This design was run with modified .lib files in place of the original ASAP7 PDK's. Gate delays, capacitances and power were changed (see the excerpt below), so these are not the results of the original ASAP7. The PDK's .lef, .gds and wire RC files are unchanged.

==> src/rtl/hilo_mult_unit.sv <==
// HI/LO multiply/accumulate unit: radix-2 shift-add multiplier (WIDTH cycles)
// owning the architectural HI/LO registers and the MUL result register.
module hilo_mult_unit #(
    parameter int WIDTH = 32
) (
    input  logic             Clk,
    input  logic             Rst,
    input  logic             Start,
    input  logic             Flush,
    input  logic [5:0]       ALUcnt,
    input  logic [WIDTH-1:0] A,
    input  logic [WIDTH-1:0] B,
    output logic             Busy,
    output logic             Done,
    output logic [WIDTH-1:0] MulResult,
    output logic [WIDTH-1:0] HiLoOut,
    output logic [WIDTH-1:0] Hi,
    output logic [WIDTH-1:0] Lo
);

    localparam logic [5:0] OP_MUL   = 6'b000010;
    localparam logic [5:0] OP_MULTU = 6'b000011;
    localparam logic [5:0] OP_MADD  = 6'b000100;
    localparam logic [5:0] OP_MSUB  = 6'b000101;
    localparam logic [5:0] OP_MULT  = 6'b011000;
    localparam logic [5:0] OP_MTHI  = 6'b010100;
    localparam logic [5:0] OP_MTLO  = 6'b010101;
    localparam logic [5:0] OP_MFHI  = 6'b010110;
    localparam logic [5:0] OP_MFLO  = 6'b010111;

    localparam int CW = $clog2(WIDTH);
    localparam logic [CW-1:0] LAST_COUNT = CW'(WIDTH - 1);

    typedef enum logic [1:0] {
        ST_IDLE = 2'b00,
        ST_RUN  = 2'b01,
        ST_DONE = 2'b10
    } state_t;

    state_t             r_state;
    logic [5:0]         r_op;
    logic [2*WIDTH-1:0] r_mcand;
    logic [WIDTH-1:0]   r_mplier;
    logic               r_neg;
    logic [2*WIDTH-1:0] r_prod;
    logic [CW-1:0]      r_count;
    logic [WIDTH-1:0]   r_hi;
    logic [WIDTH-1:0]   r_lo;
    logic [WIDTH-1:0]   r_mulres;
    logic               r_busy;
    logic               r_done;

    logic               w_accept;
    logic               w_is_mult;
    logic               w_is_signed;
    logic [WIDTH-1:0]   w_abs_a;
    logic [WIDTH-1:0]   w_abs_b;
    logic [2*WIDTH-1:0] w_prod_next;
    logic [2*WIDTH-1:0] w_final;

    // Operation decode, operand magnitudes and the next partial product
    always_comb begin
        w_is_mult   = 1'b0;
        w_is_signed = 1'b0;
        case (ALUcnt)
            OP_MUL, OP_MADD, OP_MSUB, OP_MULT: begin
                w_is_mult   = 1'b1;
                w_is_signed = 1'b1;
            end
            OP_MULTU: begin
                w_is_mult   = 1'b1;
                w_is_signed = 1'b0;
            end
            default: begin
                w_is_mult   = 1'b0;
                w_is_signed = 1'b0;
            end
        endcase
        // Start is only honoured outside RUN, and Flush always suppresses it.
        w_accept = Start & ~Flush & (r_state != ST_RUN);
        // Negating the most negative value yields its unsigned magnitude.
        w_abs_a = (w_is_signed && A[WIDTH-1]) ? -A : A;
        w_abs_b = (w_is_signed && B[WIDTH-1]) ? -B : B;
        w_prod_next = r_prod + (r_mplier[0] ? r_mcand : {(2*WIDTH){1'b0}});
        w_final     = r_neg ? -w_prod_next : w_prod_next;
    end

    // Combinational HI/LO read port for MFHI/MFLO
    always_comb begin
        case (ALUcnt)
            OP_MFHI: HiLoOut = r_hi;
            OP_MFLO: HiLoOut = r_lo;
            default: HiLoOut = {WIDTH{1'b0}};
        endcase
    end

    // Control FSM, shift-add datapath and architectural register writes
    always_ff @(posedge Clk or posedge Rst) begin
        if (Rst) begin
            r_state  <= ST_IDLE;
            r_op     <= 6'b000000;
            r_mcand  <= {(2*WIDTH){1'b0}};
            r_mplier <= {WIDTH{1'b0}};
            r_neg    <= 1'b0;
            r_prod   <= {(2*WIDTH){1'b0}};
            r_count  <= {CW{1'b0}};
            r_hi     <= {WIDTH{1'b0}};
            r_lo     <= {WIDTH{1'b0}};
            r_mulres <= {WIDTH{1'b0}};
            r_busy   <= 1'b0;
            r_done   <= 1'b0;
        end else begin
            case (r_state)
                ST_RUN: begin
                    if (Flush) begin
                        r_state <= ST_IDLE;
                        r_busy  <= 1'b0;
                        r_done  <= 1'b0;
                    end else begin
                        r_prod   <= w_prod_next;
                        r_mcand  <= r_mcand << 1;
                        r_mplier <= r_mplier >> 1;
                        r_count  <= r_count + {{(CW-1){1'b0}}, 1'b1};
                        if (r_count == LAST_COUNT) begin
                            r_state <= ST_DONE;
                            r_busy  <= 1'b0;
                            r_done  <= 1'b1;
                            case (r_op)
                                OP_MULT, OP_MULTU: {r_hi, r_lo} <= w_final;
                                OP_MADD:           {r_hi, r_lo} <= {r_hi, r_lo} + w_final;
                                OP_MSUB:           {r_hi, r_lo} <= {r_hi, r_lo} - w_final;
                                OP_MUL:            r_mulres     <= w_final[WIDTH-1:0];
                                default:           r_mulres     <= r_mulres;
                            endcase
                        end else begin
                            r_state <= ST_RUN;
                        end
                    end
                end
                default: begin
                    r_done  <= 1'b0;
                    r_state <= ST_IDLE;
                    r_busy  <= 1'b0;
                    if (w_accept) begin
                        if (w_is_mult) begin
                            r_op     <= ALUcnt;
                            r_mcand  <= {{WIDTH{1'b0}}, w_abs_a};
                            r_mplier <= w_abs_b;
                            r_neg    <= w_is_signed & (A[WIDTH-1] ^ B[WIDTH-1]);
                            r_prod   <= {(2*WIDTH){1'b0}};
                            r_count  <= {CW{1'b0}};
                            r_state  <= ST_RUN;
                            r_busy   <= 1'b1;
                        end else begin
                            case (ALUcnt)
                                OP_MTHI: r_hi <= A;
                                OP_MTLO: r_lo <= A;
                                default: r_lo <= r_lo;
                            endcase
                        end
                    end else begin
                        r_op <= r_op;
                    end
                end
            endcase
        end
    end

    assign Busy      = r_busy;
    assign Done      = r_done;
    assign MulResult = r_mulres;
    assign Hi        = r_hi;
    assign Lo        = r_lo;

endmodule
==> config.mk <==
export PLATFORM = asap7
export DESIGN_NAME = hilo_mult_unit
export DESIGN_NICKNAME = d
export VERILOG_FILES = /design/src/rtl/hilo_mult_unit.sv
export SDC_FILE = /design/constraint.sdc
export NUM_CORES = 1
export LEC_CHECK = 0
export BC_NLDM_LIB_FILES = /design/modified/asap7sc7p5t_AO_RVT_FF_nldm_211120.lib /design/modified/asap7sc7p5t_INVBUF_RVT_FF_nldm_220122.lib /design/modified/asap7sc7p5t_OA_RVT_FF_nldm_211120.lib /design/modified/asap7sc7p5t_SIMPLE_RVT_FF_nldm_211120.lib /design/modified/asap7sc7p5t_SEQ_RVT_FF_nldm_220123.lib
export BUFFER_PORTS_ARGS = -buffer_cell BUFx2_ASAP7_75t_R
export CORE_MARGIN = 1
export CORE_UTILIZATION = 35
export CORNER = BC
export CTS_BUF_LIST = BUFx16f_ASAP7_75t_R
export DETAILED_ROUTE_END_ITERATION = 12
export PLACE_DENSITY = 0.62
export SLEW_MARGIN = 25
export SYNTH_ARGS = -nofsm -noshare
export SYNTH_HDL_FRONTEND = slang
export SYNTH_SLANG_ARGS = --single-unit
==> constraint.sdc <==
# times in ps, capacitances in fF
create_clock -name Clk -period 2800 [get_ports Clk]
set_clock_uncertainty 15 [all_clocks]
set_input_delay 420 -clock Clk [delete_from_list [all_inputs] [get_ports Clk]]
set_output_delay 420 -clock Clk [all_outputs]
set_load 5 [all_outputs]
==> asap7_excerpts/config.mk <==
# From asap7/config.mk (excerpt)
# A value set with ?= is a default, which the design's own settings replace.
export DONT_USE_CELLS          = *x1p*_ASAP7* *xp*_ASAP7*
export DONT_USE_CELLS          += SDF* ICG*
export IO_PLACER_H             ?= M4
export IO_PLACER_V             ?= M5
export PLACE_DENSITY ?= 0.60
export MIN_ROUTING_LAYER       ?= M2
export MIN_CLK_ROUTING_LAYER   ?= M4
export MAX_ROUTING_LAYER       ?= M7
==> asap7_excerpts/tech.lef <==
# From asap7/lef/asap7_tech_1x_201209.lef (excerpt)
LAYER M1
  TYPE ROUTING ;
  DIRECTION VERTICAL ;
  PITCH 0.036 ;
  WIDTH 0.018 ;
END M1
LAYER M2
  TYPE ROUTING ;
  DIRECTION HORIZONTAL ;
  WIDTH 0.018 ;
  PITCH 0.045 0.036 ;
END M2
LAYER M3
  TYPE ROUTING ;
  DIRECTION VERTICAL ;
  PITCH 0.036 ;
  WIDTH 0.018 ;
END M3
LAYER M4
  TYPE ROUTING ;
  DIRECTION HORIZONTAL ;
  PITCH 0.048 ;
  WIDTH 0.024 ;
END M4
LAYER M5
  TYPE ROUTING ;
  DIRECTION VERTICAL ;
  PITCH 0.048 ;
  WIDTH 0.024 ;
END M5
LAYER M6
  TYPE ROUTING ;
  DIRECTION HORIZONTAL ;
  PITCH 0.064 ;
  WIDTH 0.032 ;
END M6
LAYER M7
  TYPE ROUTING ;
  DIRECTION VERTICAL ;
  PITCH 0.064 ;
  WIDTH 0.032 ;
  TYPE ROUTING ;
  DIRECTION VERTICAL ;
END M7
# From asap7/lef/asap7sc7p5t_28_R_1x_220121a.lef (excerpt)
SITE asap7sc7p5t
  CLASS CORE ;
  SIZE 0.054 BY 0.270 ;
END asap7sc7p5t
==> asap7_excerpts/setRC.tcl <==
# From asap7/setRC.tcl (excerpt)
# kohm/um and fF/um, for estimates until the routed wires are extracted.
set_layer_rc -layer M2 -resistance 4.62311E-02 -capacitance 1.84542E-01
set_layer_rc -layer M3 -resistance 3.63251E-02 -capacitance 1.53955E-01
set_layer_rc -layer M4 -resistance 2.03083E-02 -capacitance 1.89434E-01
set_layer_rc -layer M5 -resistance 1.93005E-02 -capacitance 1.71593E-01
set_layer_rc -layer M6 -resistance 1.18619E-02 -capacitance 1.76146E-01
set_layer_rc -layer M7 -resistance 1.25311E-02 -capacitance 1.47030E-01
set_wire_rc -signal -resistance 3.23151E-02 -capacitance 1.73323E-01
set_wire_rc -clock -resistance 5.13971E-02 -capacitance 1.44549E-01
==> asap7_excerpts/modified/cells.lib <==
/* modified .lib (not the original values) */
/* An excerpt, not the whole library; the values are the modified ones that the flow read. Cells:
   for some kinds of gate, the type with the most total area after synthesis of the first run. It
   also covers part of the worst setup path after layout of the first run. Some of that path's arcs
   have their delay table, with only the index points near the path's slews and loads. Of an arc's
   conditions, only those that set its delay on the path are kept. The other tables are samples, cut
   to their first index points. All files have the units and conditions of the first. Other cells,
   attributes and tables are omitted. */
/* /design/modified/asap7sc7p5t_AO_RVT_FF_nldm_211120.lib (modified) */
library (asap7sc7p5t_AO_RVT_FF_nldm_211120) {
  delay_model : table_lookup;
  capacitive_load_unit (1,ff);
  leakage_power_unit : "1pW";
  time_unit : "1ps";
  voltage_unit : "1V";
  nom_voltage : 0.77;
  lu_table_template (delay_template_7x7_x1) {
    variable_1 : input_net_transition;
    variable_2 : total_output_net_capacitance;
  }
  power_lut_template (power_template_7x7_x1) {
    variable_1 : input_transition_time;
    variable_2 : total_output_net_capacitance;
  }
  cell (AO21x1_ASAP7_75t_R) {
    area : 0.08748;
    leakage_power () {
      value : 95.9577;
    }
    pin (Y) {
      direction : output;
      function : "(A1 * A2) + (B)";
      timing () {
        related_pin : "A1";
        timing_sense : positive_unate;
        timing_type : combinational;
        cell_rise (delay_template_7x7_x1) {
          index_1 ("5, 10, 20");
          index_2 ("0.72, 1.44, 2.88");
          values ( \
            "14.7666, 17.4907, 22.37", \
            "15.818, 18.5466, 23.4194", \
            "17.5589, 20.3374, 25.262" \
          );
        }
      }
      internal_power () {
        related_pin : "B";
        when : "(!A1 * !A2)";
        rise_power (power_template_7x7_x1) {
          index_1 ("5, 10, 20");
          index_2 ("0.72, 1.44, 2.88");
          values ( \
            "0.109615, 0.114772, 0.119244", \
            "0.104352, 0.108596, 0.113224", \
            "0.10127, 0.105117, 0.110005" \
          );
        }
      }
    }
    pin (A1) {
      direction : input;
      capacitance : 0.576607;
      rise_capacitance : 0.576607;
      fall_capacitance : 0.568785;
    }
    pin (A2) {
      direction : input;
      capacitance : 0.589781;
      rise_capacitance : 0.589781;
      fall_capacitance : 0.589621;
    }
    pin (B) {
      direction : input;
      capacitance : 0.590051;
      rise_capacitance : 0.582941;
      fall_capacitance : 0.590051;
    }
  }
}
/* /design/modified/asap7sc7p5t_INVBUF_RVT_FF_nldm_220122.lib (modified) */
library (asap7sc7p5t_INVBUF_RVT_FF_nldm_211120) {
  lu_table_template (delay_template_7x7_x1) {
    variable_1 : input_net_transition;
    variable_2 : total_output_net_capacitance;
  }
  cell (BUFx2_ASAP7_75t_R) {
    area : 0.0729;
    leakage_power () {
      value : 65.2339;
    }
    pin (Y) {
      direction : output;
      function : "A";
      timing () {
        related_pin : "A";
        timing_sense : positive_unate;
        timing_type : combinational;
        cell_fall (delay_template_7x7_x1) {
          index_1 ("5, 10");
          index_2 ("2.88, 5.76");
          values ( \
            "15.4494, 19.2268", \
            "17.0726, 20.821" \
          );
        }
      }
    }
    pin (A) {
      direction : input;
      capacitance : 0.490486;
      rise_capacitance : 0.490486;
      fall_capacitance : 0.4902;
    }
  }
  cell (BUFx3_ASAP7_75t_R) {
    area : 0.08748;
    pin (Y) {
      direction : output;
      function : "A";
      timing () {
        related_pin : "A";
        timing_sense : positive_unate;
        timing_type : combinational;
        cell_fall (delay_template_7x7_x1) {
          index_1 ("80, 160, 320");
          index_2 ("11.52, 23.04, 46.08");
          values ( \
            "37.439, 46.543, 64.3001", \
            "46.9702, 56.1294, 73.7645", \
            "60.7815, 70.3054, 87.9692" \
          );
        }
      }
    }
    pin (A) {
      direction : input;
      capacitance : 0.589486;
      rise_capacitance : 0.589361;
      fall_capacitance : 0.589486;
    }
  }
  cell (INVx1_ASAP7_75t_R) {
    area : 0.04374;
    leakage_power () {
      value : 43.3795;
    }
    pin (Y) {
      direction : output;
      function : "!A";
      timing () {
        related_pin : "A";
        timing_sense : negative_unate;
        timing_type : combinational;
        cell_rise (delay_template_7x7_x1) {
          index_1 ("10, 20");
          index_2 ("0.72, 1.44");
          values ( \
            "7.00985, 9.29875", \
            "9.20752, 12.2479" \
          );
        }
        cell_fall (delay_template_7x7_x1) {
          index_1 ("10, 20, 40, 80");
          index_2 ("1.44, 2.88");
          values ( \
            "8.41291, 12.0519", \
            "10.7698, 15.2204", \
            "13.7977, 19.816", \
            "17.5165, 25.4623" \
          );
        }
      }
    }
    pin (A) {
      direction : input;
      capacitance : 0.779436;
      rise_capacitance : 0.779393;
      fall_capacitance : 0.779436;
    }
  }
}
/* /design/modified/asap7sc7p5t_OA_RVT_FF_nldm_211120.lib (modified) */
library (asap7sc7p5t_OA_RVT_FF_nldm_211120) {
  lu_table_template (delay_template_7x7_x1) {
    variable_1 : input_net_transition;
    variable_2 : total_output_net_capacitance;
  }
  cell (OA21x2_ASAP7_75t_R) {
    area : 0.10206;
    leakage_power () {
      value : 133.784;
    }
    pin (Y) {
      direction : output;
      function : "(A1 * B) + (A2 * B)";
    }
    pin (A1) {
      direction : input;
      capacitance : 0.488502;
      rise_capacitance : 0.481995;
      fall_capacitance : 0.488502;
    }
    pin (A2) {
      direction : input;
      capacitance : 0.512307;
      rise_capacitance : 0.512307;
      fall_capacitance : 0.512253;
    }
    pin (B) {
      direction : input;
      capacitance : 0.502694;
      rise_capacitance : 0.502694;
      fall_capacitance : 0.497109;
    }
  }
  cell (OAI22x1_ASAP7_75t_R) {
    area : 0.1458;
    pin (Y) {
      direction : output;
      function : "(!A1 * !A2) + (!B1 * !B2)";
      timing () {
        related_pin : "A2";
        timing_sense : negative_unate;
        timing_type : combinational;
        when : "(!A1 * B1 * !B2)";
        cell_rise (delay_template_7x7_x1) {
          index_1 ("40, 80, 160, 320");
          index_2 ("0.72, 1.44");
          values ( \
            "13.5404, 16.6653", \
            "17.8515, 21.8303", \
            "24.4737, 29.4081", \
            "34.3228, 40.5858" \
          );
        }
      }
    }
    pin (A1) {
      direction : input;
      capacitance : 0.946136;
      rise_capacitance : 0.933219;
      fall_capacitance : 0.946136;
    }
    pin (A2) {
      direction : input;
      capacitance : 1.0548;
      rise_capacitance : 1.0548;
      fall_capacitance : 1.05404;
    }
    pin (B1) {
      direction : input;
      capacitance : 0.872468;
      rise_capacitance : 0.871378;
      fall_capacitance : 0.872468;
    }
    pin (B2) {
      direction : input;
      capacitance : 0.986915;
      rise_capacitance : 0.986915;
      fall_capacitance : 0.97392;
    }
  }
}
/* /design/modified/asap7sc7p5t_SIMPLE_RVT_FF_nldm_211120.lib (modified) */
library (asap7sc7p5t_SIMPLE_RVT_FF_nldm_250407) {
  lu_table_template (delay_template_7x7) {
    variable_1 : input_net_transition;
    variable_2 : total_output_net_capacitance;
  }
  power_lut_template (power_template_7x7) {
    variable_1 : input_transition_time;
    variable_2 : total_output_net_capacitance;
  }
  cell (AND2x2_ASAP7_75t_R) {
    area : 0.08748;
    cell_leakage_power : 63.0588;
    leakage_power () {
      value : 63.0588;
    }
    pin (Y) {
      direction : output;
      function : "(A * B)";
    }
    pin (A) {
      direction : input;
      capacitance : 0.650356;
      rise_capacitance : 0.650356;
      fall_capacitance : 0.637371;
    }
    pin (B) {
      direction : input;
      capacitance : 0.663563;
      rise_capacitance : 0.66256;
      fall_capacitance : 0.663563;
    }
  }
  cell (AND4x1_ASAP7_75t_R) {
    area : 0.10206;
    pin (Y) {
      direction : output;
      function : "(A * B * C * D)";
      timing () {
        related_pin : "C";
        timing_sense : positive_unate;
        timing_type : combinational;
        cell_rise (delay_template_7x7) {
          index_1 ("5, 10, 20");
          index_2 ("0.72, 1.44, 2.88");
          values ( \
            "28.6578, 32.5536, 39.0922", \
            "29.6727, 33.5718, 40.097", \
            "31.6121, 35.5012, 42.0216" \
          );
        }
      }
    }
    pin (A) {
      direction : input;
      capacitance : 0.756228;
      rise_capacitance : 0.754846;
      fall_capacitance : 0.756228;
    }
    pin (B) {
      direction : input;
      capacitance : 0.705938;
      rise_capacitance : 0.705938;
      fall_capacitance : 0.693813;
    }
    pin (C) {
      direction : input;
      capacitance : 0.703928;
      rise_capacitance : 0.703928;
      fall_capacitance : 0.690727;
    }
    pin (D) {
      direction : input;
      capacitance : 0.724564;
      rise_capacitance : 0.724564;
      fall_capacitance : 0.710525;
    }
  }
  cell (MAJx2_ASAP7_75t_R) {
    area : 0.13122;
    cell_leakage_power : 128.412;
    leakage_power () {
      value : 128.412;
    }
    pin (Y) {
      direction : output;
      function : "(A * B) + (A * C) + (B * C)";
      timing () {
        related_pin : "A";
        timing_sense : positive_unate;
        timing_type : combinational;
        cell_rise (delay_template_7x7) {
          index_1 ("5, 10, 20");
          index_2 ("1.44, 2.88, 5.76");
          values ( \
            "12.8943, 14.8892, 18.3019", \
            "14.0149, 16.0068, 19.4112", \
            "16.2318, 18.2177, 21.6141" \
          );
        }
      }
    }
    pin (A) {
      direction : input;
      capacitance : 0.660089;
      rise_capacitance : 0.660089;
      fall_capacitance : 0.659783;
    }
    pin (B) {
      direction : input;
      capacitance : 1.2507;
      rise_capacitance : 1.23965;
      fall_capacitance : 1.2507;
    }
    pin (C) {
      direction : input;
      capacitance : 1.07706;
      rise_capacitance : 1.07451;
      fall_capacitance : 1.07706;
    }
  }
  cell (NAND2x1_ASAP7_75t_R) {
    area : 0.08748;
    cell_leakage_power : 58.4182;
    leakage_power () {
      value : 58.4182;
    }
    pin (Y) {
      direction : output;
      function : "(!A) + (!B)";
      timing () {
        related_pin : "A";
        timing_sense : negative_unate;
        timing_type : combinational;
        cell_rise (delay_template_7x7) {
          index_1 ("5, 10, 20");
          index_2 ("0.72, 1.44");
          values ( \
            "9.07328, 11.4159", \
            "10.991, 13.3476", \
            "14.3843, 17.1884" \
          );
        }
      }
    }
    pin (A) {
      direction : input;
      capacitance : 1.17609;
      rise_capacitance : 1.17609;
      fall_capacitance : 1.13939;
    }
    pin (B) {
      direction : input;
      capacitance : 1.1778;
      rise_capacitance : 1.17604;
      fall_capacitance : 1.1778;
    }
  }
  cell (NOR2x1_ASAP7_75t_R) {
    area : 0.08748;
    cell_leakage_power : 47.2491;
    leakage_power () {
      value : 47.2491;
    }
    pin (Y) {
      direction : output;
      function : "(!A * !B)";
      timing () {
        related_pin : "A";
        timing_sense : negative_unate;
        timing_type : combinational;
        cell_rise (delay_template_7x7) {
          index_1 ("5, 10");
          index_2 ("0.72, 1.44, 2.88");
          values ( \
            "7.2763, 9.30214, 13.2644", \
            "8.58328, 10.6738, 14.6559" \
          );
        }
      }
    }
    pin (A) {
      direction : input;
      capacitance : 1.1766;
      rise_capacitance : 1.13697;
      fall_capacitance : 1.1766;
    }
    pin (B) {
      direction : input;
      capacitance : 1.19253;
      rise_capacitance : 1.19253;
      fall_capacitance : 1.19041;
    }
  }
  cell (OR3x1_ASAP7_75t_R) {
    area : 0.08748;
    cell_leakage_power : 78.6312;
    leakage_power () {
      value : 78.6312;
    }
    pin (Y) {
      direction : output;
      function : "(A) + (B) + (C)";
      timing () {
        related_pin : "C";
        timing_sense : positive_unate;
        timing_type : combinational;
        cell_fall (delay_template_7x7) {
          index_1 ("10, 20, 40");
          index_2 ("11.52, 23.04, 46.08");
          values ( \
            "61.6186, 95.5609, 163.152", \
            "63.7934, 97.7091, 165.312", \
            "67.4955, 101.437, 169.033" \
          );
        }
      }
    }
    pin (A) {
      direction : input;
      capacitance : 0.692917;
      rise_capacitance : 0.692917;
      fall_capacitance : 0.691615;
    }
    pin (B) {
      direction : input;
      capacitance : 0.649978;
      rise_capacitance : 0.637548;
      fall_capacitance : 0.649978;
    }
    pin (C) {
      direction : input;
      capacitance : 0.685044;
      rise_capacitance : 0.671153;
      fall_capacitance : 0.685044;
    }
  }
  cell (TIEHIx1_ASAP7_75t_R) {
    area : 0.04374;
    cell_leakage_power : 1.05511;
    leakage_power () {
      value : 1.05511;
    }
    pin (H) {
      direction : output;
      function : "1";
    }
  }
  cell (XNOR2x2_ASAP7_75t_R) {
    area : 0.16038;
    cell_leakage_power : 95.7063;
    leakage_power () {
      value : 95.7063;
    }
    pin (Y) {
      direction : output;
      function : "(A * B) + (!A * !B)";
      timing () {
        related_pin : "A";
        timing_sense : non_unate;
        timing_type : combinational;
        cell_rise (delay_template_7x7) {
          index_1 ("5, 10, 20");
          index_2 ("1.44, 2.88, 5.76");
          values ( \
            "19.6985, 21.8526, 25.7198", \
            "20.7962, 22.9553, 26.8187", \
            "22.7173, 24.8737, 28.747" \
          );
        }
      }
      internal_power () {
        related_pin : "B";
        rise_power (power_template_7x7) {
          index_1 ("5, 10, 20");
          index_2 ("1.44, 2.88");
          values ( \
            "2.07564, 2.1084", \
            "2.05581, 2.08661", \
            "2.04379, 2.0752" \
          );
        }
      }
    }
    pin (A) {
      direction : input;
      capacitance : 1.13635;
      rise_capacitance : 1.12962;
      fall_capacitance : 1.13635;
    }
    pin (B) {
      direction : input;
      capacitance : 1.06506;
      rise_capacitance : 1.06506;
      fall_capacitance : 0.964128;
    }
  }
}
/* /design/modified/asap7sc7p5t_SEQ_RVT_FF_nldm_220123.lib (modified) */
library (asap7sc7p5t_SEQ_RVT_FF_nldm_220123) {
  lu_table_template (delay_template_7x7) {
    variable_1 : input_net_transition;
    variable_2 : total_output_net_capacitance;
  }
  power_lut_template (passive_power_template_7x1) {
    variable_1 : input_transition_time;
  }
  cell (DFFASRHQNx1_ASAP7_75t_R) {
    area : 0.37908;
    leakage_power () {
      value : 141.097;
    }
    pin (QN) {
      direction : output;
      function : "IQN";
      timing () {
        related_pin : "CLK";
        timing_sense : non_unate;
        timing_type : rising_edge;
        cell_rise (delay_template_7x7) {
          index_1 ("5, 10, 20");
          index_2 ("0.72, 1.44, 2.88");
          values ( \
            "29.1857, 31.9759, 36.5813", \
            "30.3826, 33.1808, 37.7884", \
            "32.5218, 35.3203, 39.9275" \
          );
        }
      }
    }
    pin (CLK) {
      direction : input;
      capacitance : 0.538373;
      rise_capacitance : 0.538373;
      fall_capacitance : 0.538165;
      internal_power () {
        when : "(!D * !RESETN * !SETN * !QN)";
        rise_power (passive_power_template_7x1) {
          index_1 ("5, 10");
          values ( \
            "0.551925, 0.543939" \
          );
        }
      }
    }
    pin (D) {
      direction : input;
      capacitance : 0.667069;
      rise_capacitance : 0.667069;
      fall_capacitance : 0.663947;
    }
    pin (RESETN) {
      direction : input;
      capacitance : 0.859113;
      rise_capacitance : 0.859113;
      fall_capacitance : 0.856324;
    }
    pin (SETN) {
      direction : input;
      capacitance : 1.24597;
      rise_capacitance : 1.24346;
      fall_capacitance : 1.24597;
    }
    ff (IQN,IQNN) {
      clear : "!SETN";
      clocked_on : "CLK";
      next_state : "!D";
      preset : "!RESETN";
    }
  }
}
The following results are with the modified .lib, not the original.
---- Use of the excerpt's cells after synthesis of the first run ----
cells by type
  library cell      count  area of all instances (um2)
  DFFASRHQNx1       272    103.110
  XNOR2x2           330    52.925
  AO21x1            439    38.404
  OA21x2            323    32.965
  BUFx2             362    26.390
  NAND2x1           244    21.345
  AND2x2            240    20.995
  OR3x1             230    20.120
  MAJx2             126    16.534
  NOR2x1            178    15.571
  INVx1             338    14.784
  AND4x1            84     8.573
  OAI22x1           48     6.998
  BUFx3             14     1.225
  TIEHIx1           1      0.044
  other types (38)  1436   180.952
  all cells         4665   560.936

---- Worst setup path after layout of the first run, arc by arc ----
With extracted wires. A load is pins plus wire; the timer also models wire resistance, so a delay can differ from the table's value at that load.
start of the path
  path kind ............................... input to output
  arrival at the input port ............... 420.0 ps
arc by arc
  library cell  timing arc  transitions   wire delay to the input (ps)  input transition (ps)  load (fF)  cell delay (ps)  arrival at the output (ps)
  BUFx2         A to Y      fall to fall  0.0                           0.1                    3.91       14.9             435.0
  INVx1         A to Y      fall to rise  0.3                           13.6                   1.41       10.2             445.5
  AND4x1        C to Y      rise to rise  0.1                           12.8                   1.83       35.8             481.4
  INVx1         A to Y      rise to fall  0.2                           23.3                   1.53       11.5             493.1
  OR3x1         C to Y      fall to fall  0.1                           14.1                   13.49      67.4             560.6
  BUFx3         A to Y      fall to fall  0.5                           93.9                   29.64      35.0             596.1
  OAI22x1       A2 to Y     fall to rise  40.4                          134.1                  0.88       23.3             659.9
  BUFx2         A to Y      rise to rise  0.1                           31.4                   5.32       24.5             684.5
end of the path
  arrival time ............................ 685.0 ps
  required time ........................... 2365.0 ps
  slack ................................... 1680.0 ps

The following results are with the modified .lib, not the original.
==> impl_metrics.csv, run 1 <==
group,metric,value,unit
floorplanning,coreArea,1590,um^2
cts,postCtsSetupRepairBufs,0,
cts,cts_buffers,21,
detailed_routing,routed_wl,18000,um
synth,ys_types,53,
floorplanning,ios,204,
detailed_routing,wl_per_cell,3.47,um
setup_path,critPathArrivalTime,685,ps
cts,insertion_delay,64,ps
synth,synth_seq_area_share,18.4,%
floorplanning,die_w,42.0,um
setup_path,critPathMaxFanout,21,
sta,finalSetupViolCount,0,
placed_design,numPortBuffers,203,
placed_design,dp_hpwl,14000,um
sta,worst_slew_pin_slew,283,ps
global_route,grt_use_m2,27.4,%
status,status,"complete, no violations",
cts,cts_resized,0,
power_and_ir_drop,p_leak,340,nW
setup_path,start_kind,"input port",
layout,final_common_cell,"AO21x1",
sta,rsz0062_at_grt,"false",
cts,cts_tree,"built",
global_route,grt_pass1_vias,39300,
synth,synth.avg_cell_area,0.120,um^2
global_route,gr-total-overflow,0,
run,maxCapViolCount,0,
setup_path,required,2365,ps
detailed_routing,m3WireLength,8620,um
floorplanning,die-area,1770,um^2
layout,fillCellCount,7751,
cts,cts.clk_slew.worst_paths,13,ps
synth,synth_area_leader_cell,"DFFASRHQNx1",
detailed_routing,drc_errors,0,
cts,clockBufferDepth,3,
hold_path,hold_path_class,"reg -> reg",
sta,finalMaxSlewViolations,0,
placed_design,gp_congestion,0.634,
cts,postCtsHoldBufs,0,
global_route,grt_busiest_layer,"M2",
detailed_routing,dr_wl_m4,2310,um
sta,slew_headroom,11.4,%
synth,synth_area_leaders,"DFFASRHQNx1 (18%), XNOR2x2 (9.4%), AO21x1 (6.8%)",
synth,synth_top_area_share,18.4,%
layout,n_antenna_cell,0,
cts,cts_max_level,1,
layout,nets,4890,
global_route,grtUsagem4,3.33,%
layout,areaGrowthSynthToFinish,3.72,%
layout,most-common-layout-cells,"AO21x1 (439), INVx1 (339), XNOR2x2 (330), OA21x2 (323)",
global_route,grt.total_usage,11.7,%
detailed_routing,via_count,47900,
detailed_routing,avgViaCountPerCell,9.23,
global_route,grt_first_pass_wirelength,25200,um
detailed_routing,drt_iter0_drc,1312,
synth,yosys_warnings,1,
global_route,grt_max_degree,110,
sta,fin_hold_ws,18.5,ps
synth,synth.ff_latch_count,272,
global_route,grt_util_m3,23.5,%
synth,syn_area,561,um^2
floorplanning,initial_core_util,35.4,%
placed_design,pre_cts_slack,1680,ps
power_and_ir_drop,p_per_area,5490,nW/um^2
setup_path,end_kind,"output pin",
cts,cts.sinks,272,
synth,async_reset_ff_share,100,%
detailed_routing,drtAntennaViolNets,0,
cts,cts-root-buf,"BUFx16f",
sta,worst_slack,1680,ps
sta,max_freq,893,MHz
floorplanning,std_cell_rows,147,
synth,ys.flop_type,"DFFASRHQNx1",
sta,fin_crit_sh,40.0,%
sta,fin_tns_setup,0,ps
sta,hold_viol_final,0,
floorplanning,die_y,42.0,um
sta,period_needed,1120,ps
power_and_ir_drop,ir_worst_vdd,1.84,mV
detailed_routing,drt-m2-wl,6490,um
detailed_routing,first_pass_iters,8,
synth,netlist_instances,4665,
layout,layout-drive-gt1-share,39.1,%
power_and_ir_drop,finalPower,3.19,mW
setup_path,critical_path_class,"in -> out",
## cells in the mapped netlist, types with 6 or more instances
| cell type | count |
|---|---|
| OAI21x1 | 128 |
| AND4x1 | 84 |
| BUFx3 | 14 |
| OR3x1 | 230 |
| OA22x2 | 12 |
| OA211x2 | 175 |
| OA31x2 | 37 |
| AO211x2 | 21 |
| BUFx2 | 362 |
| AND3x1 | 172 |
| NAND2x1 | 244 |
| XNOR2x2 | 330 |
| OA21x2 | 323 |
| AND2x2 | 240 |
| AOI21x1 | 125 |
| AOI22x1 | 12 |
| AND5x1 | 20 |
| DFFASRHQNx1 | 272 |
| AO22x1 | 15 |
| OR2x2 | 177 |
| AO33x2 | 7 |
| AO21x1 | 439 |
| NAND3x1 | 36 |
| XOR2x2 | 109 |
| OR4x1 | 98 |
| AOI211x1 | 28 |
| MAJx2 | 126 |
| AOI221x1 | 17 |
| AO31x2 | 27 |
| BUFx6f | 6 |
| OAI22x1 | 48 |
| AO221x1 | 58 |
| INVx1 | 338 |
| OR5x1 | 29 |
| NOR3x1 | 20 |
| AO32x1 | 72 |
| NOR2x1 | 178 |
## logic make-up after synthesis
family	synth area share (%)
flip-flops	18.4
AO/OA/AOI/OAI	32.4
XOR/XNOR	12.6
adder cells (fa/ha/maj)	3.13
buffers and inverters	7.80
other	0.00780
AND/OR/NAND/NOR	25.7
## flip-flops by register name, summed over array words and instances, names as in the netlist, 5 cells and up
signal / count
r_mplier: 32
r_prod: 64
MulResult: 32
r_mcand: 64
r_op: 6
Lo: 32
Hi: 32
r_count: 5
## critical path, cell delays in order
cell and delay (ps):
BUFx2 15, INVx1 10, AND4x1 36, INVx1 12, OR3x1 67, BUFx3 35
OAI22x1 23, BUFx2 25
## routing by layer
metal  vias to the layer above  share of wire (%)
M1                       16700                  -
M2                       27200                 36
M3                        3712                 48
M4                         347                 13
M5                           4                3.5
M6                           0                  0
M7                           -                  0
## layout make-up
type	instances	area (um^2)	area share, %
clock buffer	23	7.38	1.27
sequential	272	103	17.7
tie	272	11.9	2.04
clock inverter	13	1.06	0.183
tap	368	10.7	1.84
multi-input combinational	3667	414	71.2
inverter	340	15.0	2.58
timing repair buffer	237	18.4	3.16
## power by group
| group | internal [mW] | switching [mW] | total [mW] |
|---|---|---|---|
| clock | 0.0769 | 0.0670 | 0.144 |
| combinational | 1.44 | 1.13 | 2.57 |
| sequential | 0.341 | 0.138 | 0.478 |
| total | 1.86 | 1.34 | 3.19 |
## worst paths after layout
| check | startpoint | end | slack, ps | depth (start not counted) |
|---|---|---|---|---|
| worst max-delay path | ALUcnt[3] | HiLoOut[12] | 1680 | 8 |
| worst min-delay path | r_mcand[58] | r_mcand[59] | 19 | 1 |
| worst max register to register | r_mplier[0] | Hi[31] | 1728 | 27 |
| worst min register to register | r_mcand[58] | r_mcand[59] | 19 | 1 |
| max in group asynchronous | Rst | r_mplier[23] | 2193 | 4 |
| min in group asynchronous | Rst | Hi[24] | 372 | 2 |
## through the flow
| step | cell area (um^2) | cells | util [%] |
|---|---|---|---|
| after floorplan | 573 | 4936 | - |
| after global placement | 573 | 5153 | 36.1 |
| after detailed placement | 573 | 5155 | 36.1 |
| after CTS | 581 | 5191 | 36.7 |
| after global routing | 582 | 5192 | 36.7 |
| final | 582 | 5192 | 36.7 |
Note: power is estimated with default switching activity, not from simulation.
==> run 2: changes to the inputs <==
- ABC_AREA: default -> 1
- clock period: 2800 -> 1071 ps (I/O delays scaled with it)
The following results are with the modified .lib, not the original.
==> run 2 against run 1 <==
Against the previous run: worst setup slack got worse by 1400 ps; combinational power grew 97%; core utilization grew 0.66 points; area after synthesis shrank 3.9%; largest cell class unchanged.
==> impl_metrics.csv, run 2 <==
group,metric,value,unit
status,status,"complete, no violations",
sta,slew_headroom,21.4,%
setup_path,rr_startpoint,"r_mplier[0]",
floorplanning,ios,204,
global_route,grt.total_usage,11.4,%
floorplanning,die_y,41.2,um
synth,synth_area_leader_cell,"DFFASRHQNx1",
synth,syn_area,539,um^2
cts,insertion_delay,62,ps
floorplanning,initial_core_util,35.1,%
hold_path,min_path_cells,1,
sta,fin_crit_sh,75.4,%
setup_path,crit_path_top_delay_cell,"DFFASRHQNx1",
detailed_routing,routed_wl,16700,um
synth,netlist_instances,4821,
cts,cts_tree,"built",
cts,postCtsSetupRepairBufs,0,
placed_design,numPortBuffers,203,
detailed_routing,drtAntennaViolNets,0,
synth,ys.flop_type,"DFFASRHQNx1",
power_and_ir_drop,ir_worst_vdd,4.45,mV
sta,rsz0062_at_grt,"false",
synth,synth.ff_latch_count,272,
synth,synth.top_cells.by_count,"INVx1 (870), OAI21x1 (629), NOR2x1 (617)",
layout,n_antenna_cell,0,
sta,hold_viol_final,0,
hold_path,hold_path_class,"reg -> reg",
layout,areaGrowthSynthToFinish,6.36,%
sta,period_needed,808,ps
cts,cts_resized,0,
power_and_ir_drop,finalPower,6.35,mW
setup_path,critical_path_class,"reg -> reg",
floorplanning,die-area,1700,um^2
layout,seqCellArea,103,um^2
sta,finalMaxSlewViolations,0,
detailed_routing,wl_per_cell,3.02,um
power_and_ir_drop,p_leak,311,nW
detailed_routing,drc_errors,0,
synth,ys_types,48,
synth,synth_seq_area_share,19.1,%
layout,most-common-layout-cells,"INVx1 (870), OAI21x1 (629), NOR2x1 (613), NAND2x1 (496)",
placed_design,gp_congestion,0.633,
layout,final_common_cell,"INVx1",
placed_design,dp_hpwl,13900,um
layout,fillCellCount,7813,
placed_design,pre_cts_slack,286,ps
cts,cts_buffers,21,
layout,reg_top3,"r_mcand (64), r_prod (64)",
floorplanning,std_cell_rows,145,
floorplanning,die_w,41.2,um
layout,multi_input_area,380,um^2
setup_path,cpPeakStageDelay,107,ps
synth,yosys_warnings,1,
global_route,grt_first_pass_wirelength,23800,um
detailed_routing,avgViaCountPerCell,8.00,
synth,synth.avg_cell_area,0.112,um^2
cts,cts.sinks,272,
cts,cts-root-buf,"BUFx16f",
floorplanning,coreArea,1530,um^2
sta,fin_tns_setup,0,ps
cts,cts_max_level,1,
cts,cts.clk_slew.worst_paths,15,ps
setup_path,regToRegSetupSlack,263,ps
global_route,gr-total-overflow,0,
sta,worst_slew_pin_slew,251,ps
sta,max_freq,1240,MHz
synth,synth_area_leaders,"DFFASRHQNx1 (19%), OAI21x1 (14%), NOR2x1 (10%)",
synth,yosysMostFrequentCell,"INVx1",
detailed_routing,first_pass_iters,4,
setup_path,critPathMaxFanout,29,
hold_path,hold_start,"r_prod[30]",
global_route,grt_max_degree,85,
setup_path,required,1100,ps
sta,finalSetupViolCount,0,
setup_path,r2r_cells,30,
run,maxCapViolCount,0,
detailed_routing,via_count,44300,
setup_path,critPathArrivalTime,837,ps
global_route,grt_pass1_vias,38200,
cts,clockBufferDepth,3,
setup_path,reg2reg_to,"Hi[31]",
synth,synth_top_area_share,19.1,%
sta,worst_slack,263,ps
synth,async_reset_ff_share,100,%
setup_path,start_kind,"flip-flop",
cts,postCtsHoldBufs,0,
power_and_ir_drop,p_per_area,11100,nW/um^2
layout,nets,5240,
hold_path,whs_endpoint,"r_prod[30]",
layout,layout-drive-gt1-share,19.4,%
setup_path,end_kind,"flip-flop",
detailed_routing,drt_iter0_drc,840,
-- run 2: cell types whose count changed after synthesis, sizes merged, moves of 143 or more --
| cell | change |
|---|---|
| AND2 | -174 |
| AO21 | -184 |
| BUF | -202 |
| INV | +571 |
| NAND2 | +297 |
| NOR2 | +484 |
| OA21 | -156 |
| OA211 | -163 |
| OAI21 | +501 |
| OR2 | -143 |
| OR3 | -202 |
| XNOR2 | -309 |
-- run 2: stage by stage --
step                      cells  hold WS, ps  util (%)  cell area, um^2
after CTS                  5536         15.1      37.3              572
final                      5539         15.1      37.3              573
after detailed placement   5498         15.0      36.7              563
after floorplan            5092         13.7         -              551
after global routing       5539         15.7      37.3              573
after global placement     5498         14.6      36.7              563
-- run 2: cells by family (layout without fill, tap and decap cells) --
family,after synthesis,in the layout,share of synthesized area [%]
AO/OA/AOI/OAI,1619,1619,34.3
XOR/XNOR,271,271,8.07
adder cells (fa/ha/maj),50,50,1.29
buffers and inverters,1094,1178,10.4
flip-flops,272,272,19.1
other,1,272,0.00812
AND/OR/NAND/NOR,1514,1514,26.8
-- run 2: layout make-up --
cell class	instances	area share, %
clock inverters	14	0.198
well taps	363	1.85
clock buffers	24	1.34
inverters	911	7.08
multi-input cells	3454	66.3
repair buffers	229	3.14
tie cells	272	2.08
flip-flops and latches	272	18.0
-- run 2: worst max-delay path by stage --
stage | startpoint | endpoint | cells after the start
3_3_place_gp | r_mplier[0] | Hi[29] | 28
3_5_place_dp | r_mplier[0] | Hi[20] | 29
6_report | r_mplier[0] | Hi[31] | 30
5_1_grt | r_mplier[0] | Hi[29] | 28
2_1_floorplan | Rst | Busy | 1
4_1_cts | r_mplier[0] | Hi[20] | 29
-- run 2: where the power goes --
part / switching (mW) / internal [mW]
clock network: 0.178 / 0.210
logic: 2.92 / 2.14
registers: 0.147 / 0.762
-- run 2: metal layers --
metal	GRT usage [%]	vias to the layer above	wire, um	share of wire, %
M6	0	2	0	0
M5	1.94	4	476	2.8
M4	3.36	299	2030	12
M2	26.2	24900	5960	36
M7	0	-	0	0
M3	23.9	3031	8250	49
M1	-	16100	-	-
-- run 2: worst max-delay path, delay by kind of cell (launching register included) --
family,cells,cell delay [ps]
buf+inv,3,78
compound gates,5,50
xor+xnor,4,127
flops,1,107
simple gates,18,376
==> run 3: changes to the inputs <==
- ABC_AREA: 1 -> 0
- clock period: 1071 -> 785 ps (I/O delays scaled with it)
The following results are with the modified .lib, not the original.
==> run 3 against run 2 <==
Against the previous run: the run now ends with setup timing unresolved; critical path depth shrank 1; sequential cell count is the same; global-route usage grew 1.2 points; final area grew 20%; final cell count grew 15%; core utilization grew 6.2 points; critical path type unchanged; largest cell class unchanged; largest power group unchanged.
==> impl_metrics.csv, run 3 (synthesis results as in run 1) <==
group,metric,value,unit
setup_path,critPathArrivalTime,861,ps
placed_design,gp_congestion,0.639,
layout,reg_top3,"r_mcand (64), r_prod (64)",
hold_path,hold_start,"r_count[4]",
detailed_routing,drt_iter0_drc,1239,
setup_path,reg2reg_to,"Hi[31]",
floorplanning,initial_core_util,35.4,%
placed_design,dp_hpwl,15500,um
cts,cts-root-buf,"BUFx16f",
cts,cts_max_level,1,
hold_path,min_path_cells,1,
power_and_ir_drop,ir_worst_vdd,6.12,mV
sta,worst_slack,-42.3,ps
setup_path,regToRegSetupSlack,-42,ps
setup_path,required,819,ps
power_and_ir_drop,p_sw,5.29,mW
layout,most-common-layout-cells,"BUFx3 (1147), AO21x1 (432), INVx1 (341), XNOR2x2 (330), OA21x2 (323)",
cts,cts.clk_slew.worst_paths,14,ps
layout,nets,6060,
layout,final_cell_count_no_fill,6363,
sta,finalMaxSlewViolations,0,
cts,cts_tree,"built",
sta,fin_tns_setup,-621,ps
placed_design,numPortBuffers,203,
sta,fin_hold_ws,18.6,ps
placed_design,place_inst,6279,
detailed_routing,avgViaCountPerCell,8.33,
global_route,grt_max_degree,115,
setup_path,start_kind,"flip-flop",
power_and_ir_drop,clkPwrFrac,3.5,%
setup_path,critPathMaxFanout,20,
power_and_ir_drop,finalPower,13.9,mW
sta,worst_slew_pin_slew,238,ps
layout,areaGrowthSynthToFinish,23.0,%
hold_path,whs_endpoint,"r_count[4]",
cts,postCtsHoldBufs,0,
detailed_routing,wl_per_cell,3.05,um
power_and_ir_drop,p_int,8.62,mW
run,maxCapViolCount,0,
global_route,gr-total-overflow,0,
power_and_ir_drop,seq_power_share,11.5,%
layout,fillCellCount,7997,
setup_path,critical_path_class,"reg -> reg",
layout,n_antenna_cell,0,
floorplanning,die-area,1770,um^2
cts,cts.sinks,272,
detailed_routing,routed_wl,19400,um
cts,insertion_delay,64,ps
detailed_routing,first_pass_iters,6,
setup_path,cpPeakStageDelay,46,ps
layout,multi_input_area,417,um^2
setup_path,critPathMostFrequentCell,"AND4x1",
cts,cts_buffers,20,
global_route,grt_pass1_vias,44900,
floorplanning,coreArea,1590,um^2
global_route,grt.total_usage,12.6,%
status,violations,"setup timing",
floorplanning,ios,204,
sta,finalSetupViolCount,24,
layout,final_common_cell,"BUFx3",
sta,slew_headroom,25.7,%
layout,layout-drive-gt1-share,51.6,%
status,status,"finished with violations",
detailed_routing,drc_errors,0,
hold_path,hold_path_class,"reg -> reg",
setup_path,r2r_cells,29,
sta,hold_viol_final,0,
detailed_routing,drtAntennaViolNets,0,
cts,clockBufferDepth,3,
sta,fin_crit_sh,105,%
power_and_ir_drop,swShare,38.0,%
detailed_routing,via_count,53000,
sta,max_freq,1210,MHz
power_and_ir_drop,p_leak,426,nW
global_route,grt_first_pass_wirelength,27500,um
floorplanning,std_cell_rows,147,
floorplanning,die_w,42.0,um
power_and_ir_drop,p_comb_share,85.0,%
floorplanning,die_y,42.0,um
setup_path,end_kind,"flip-flop",
sta,period_needed,827,ps
power_and_ir_drop,p_per_area,20100,nW/um^2
setup_path,rr_startpoint,"r_mplier[0]",
sta,rsz0062_at_grt,"true",
setup_path,crit_path_top_delay_cell,"AND5x1",
layout,seqCellArea,103,um^2
[run 3: stage by stage]
stage | area (um^2) | setup slack (ps) | util (%)
floorplan | 576 | -231 | -
global placement | 674 | -37.6 | 42.5
detailed placement | 674 | -43.5 | 42.5
CTS | 686 | -30.7 | 43.2
global route | 690 | -51.6 | 43.5
finish | 690 | -42.3 | 43.5
[run 3: metal layers]
layer	wire, um	vias up	global-route usage (%)
M1	-	19000	-
M2	6850	29700	29.5
M3	9290	3958	25.6
M4	2670	342	3.73
M5	571	4	2.35
M6	8	4	0.0524
M7	16	-	0.0907
[run 3: worst max path at each step]
stage / start / to / slack, ps
2_1_floorplan: r_mplier[0] / Hi[31] / -231
3_3_place_gp: r_mplier[0] / Hi[31] / -38
3_5_place_dp: r_mplier[0] / Hi[18] / -43
4_1_cts: r_mplier[0] / Hi[31] / -31
5_1_grt: r_mplier[0] / Hi[18] / -52
6_report: r_mplier[0] / Hi[31] / -42
[run 3: area by class of cell]
| cell class | count | area share (%) |
|---|---|---|
| Tap cell | 368 | 1.55 |
| Clock buffer | 21 | 0.976 |
| Sequential cell | 272 | 14.9 |
| Clock inverter | 15 | 0.192 |
| Timing Repair Buffer | 1408 | 18.0 |
| Inverter | 340 | 2.17 |
| Tie cell | 272 | 1.72 |
| Multi-Input combinational cell | 3667 | 60.4 |
[run 3: timing repair]
item / in CTS / in global routing
gates cloned: 0 / 3
setup endpoints to repair: 25 / 30
pin swaps: 70 / 62
setup buffers: 26 / 20
resized for setup: 31 / 41
[run 3: critical path: cells and delay by family (launching register included)]
| family | cells | cell delay [ps] |
|---|---|---|
| DFF | 1 | 36 |
| and+or+nand+nor | 14 | 409 |
| buffers and inverters | 5 | 91 |
| xor gates and xnor gates | 5 | 109 |
| AOI/OAI and AO/OA | 5 | 118 |
[run 3: power groups by stage]
stage | Combinational [mW] | Sequential, mW | Clock, mW
global placement | 11.4 | 1.60 | 0
finish | 11.8 | 1.60 | 0.493
global route | 12.1 | 1.61 | 0.515
CTS | 11.6 | 1.59 | 0.497
detailed placement | 11.5 | 1.60 | 0
floorplan | 8.69 | 1.33 | 0
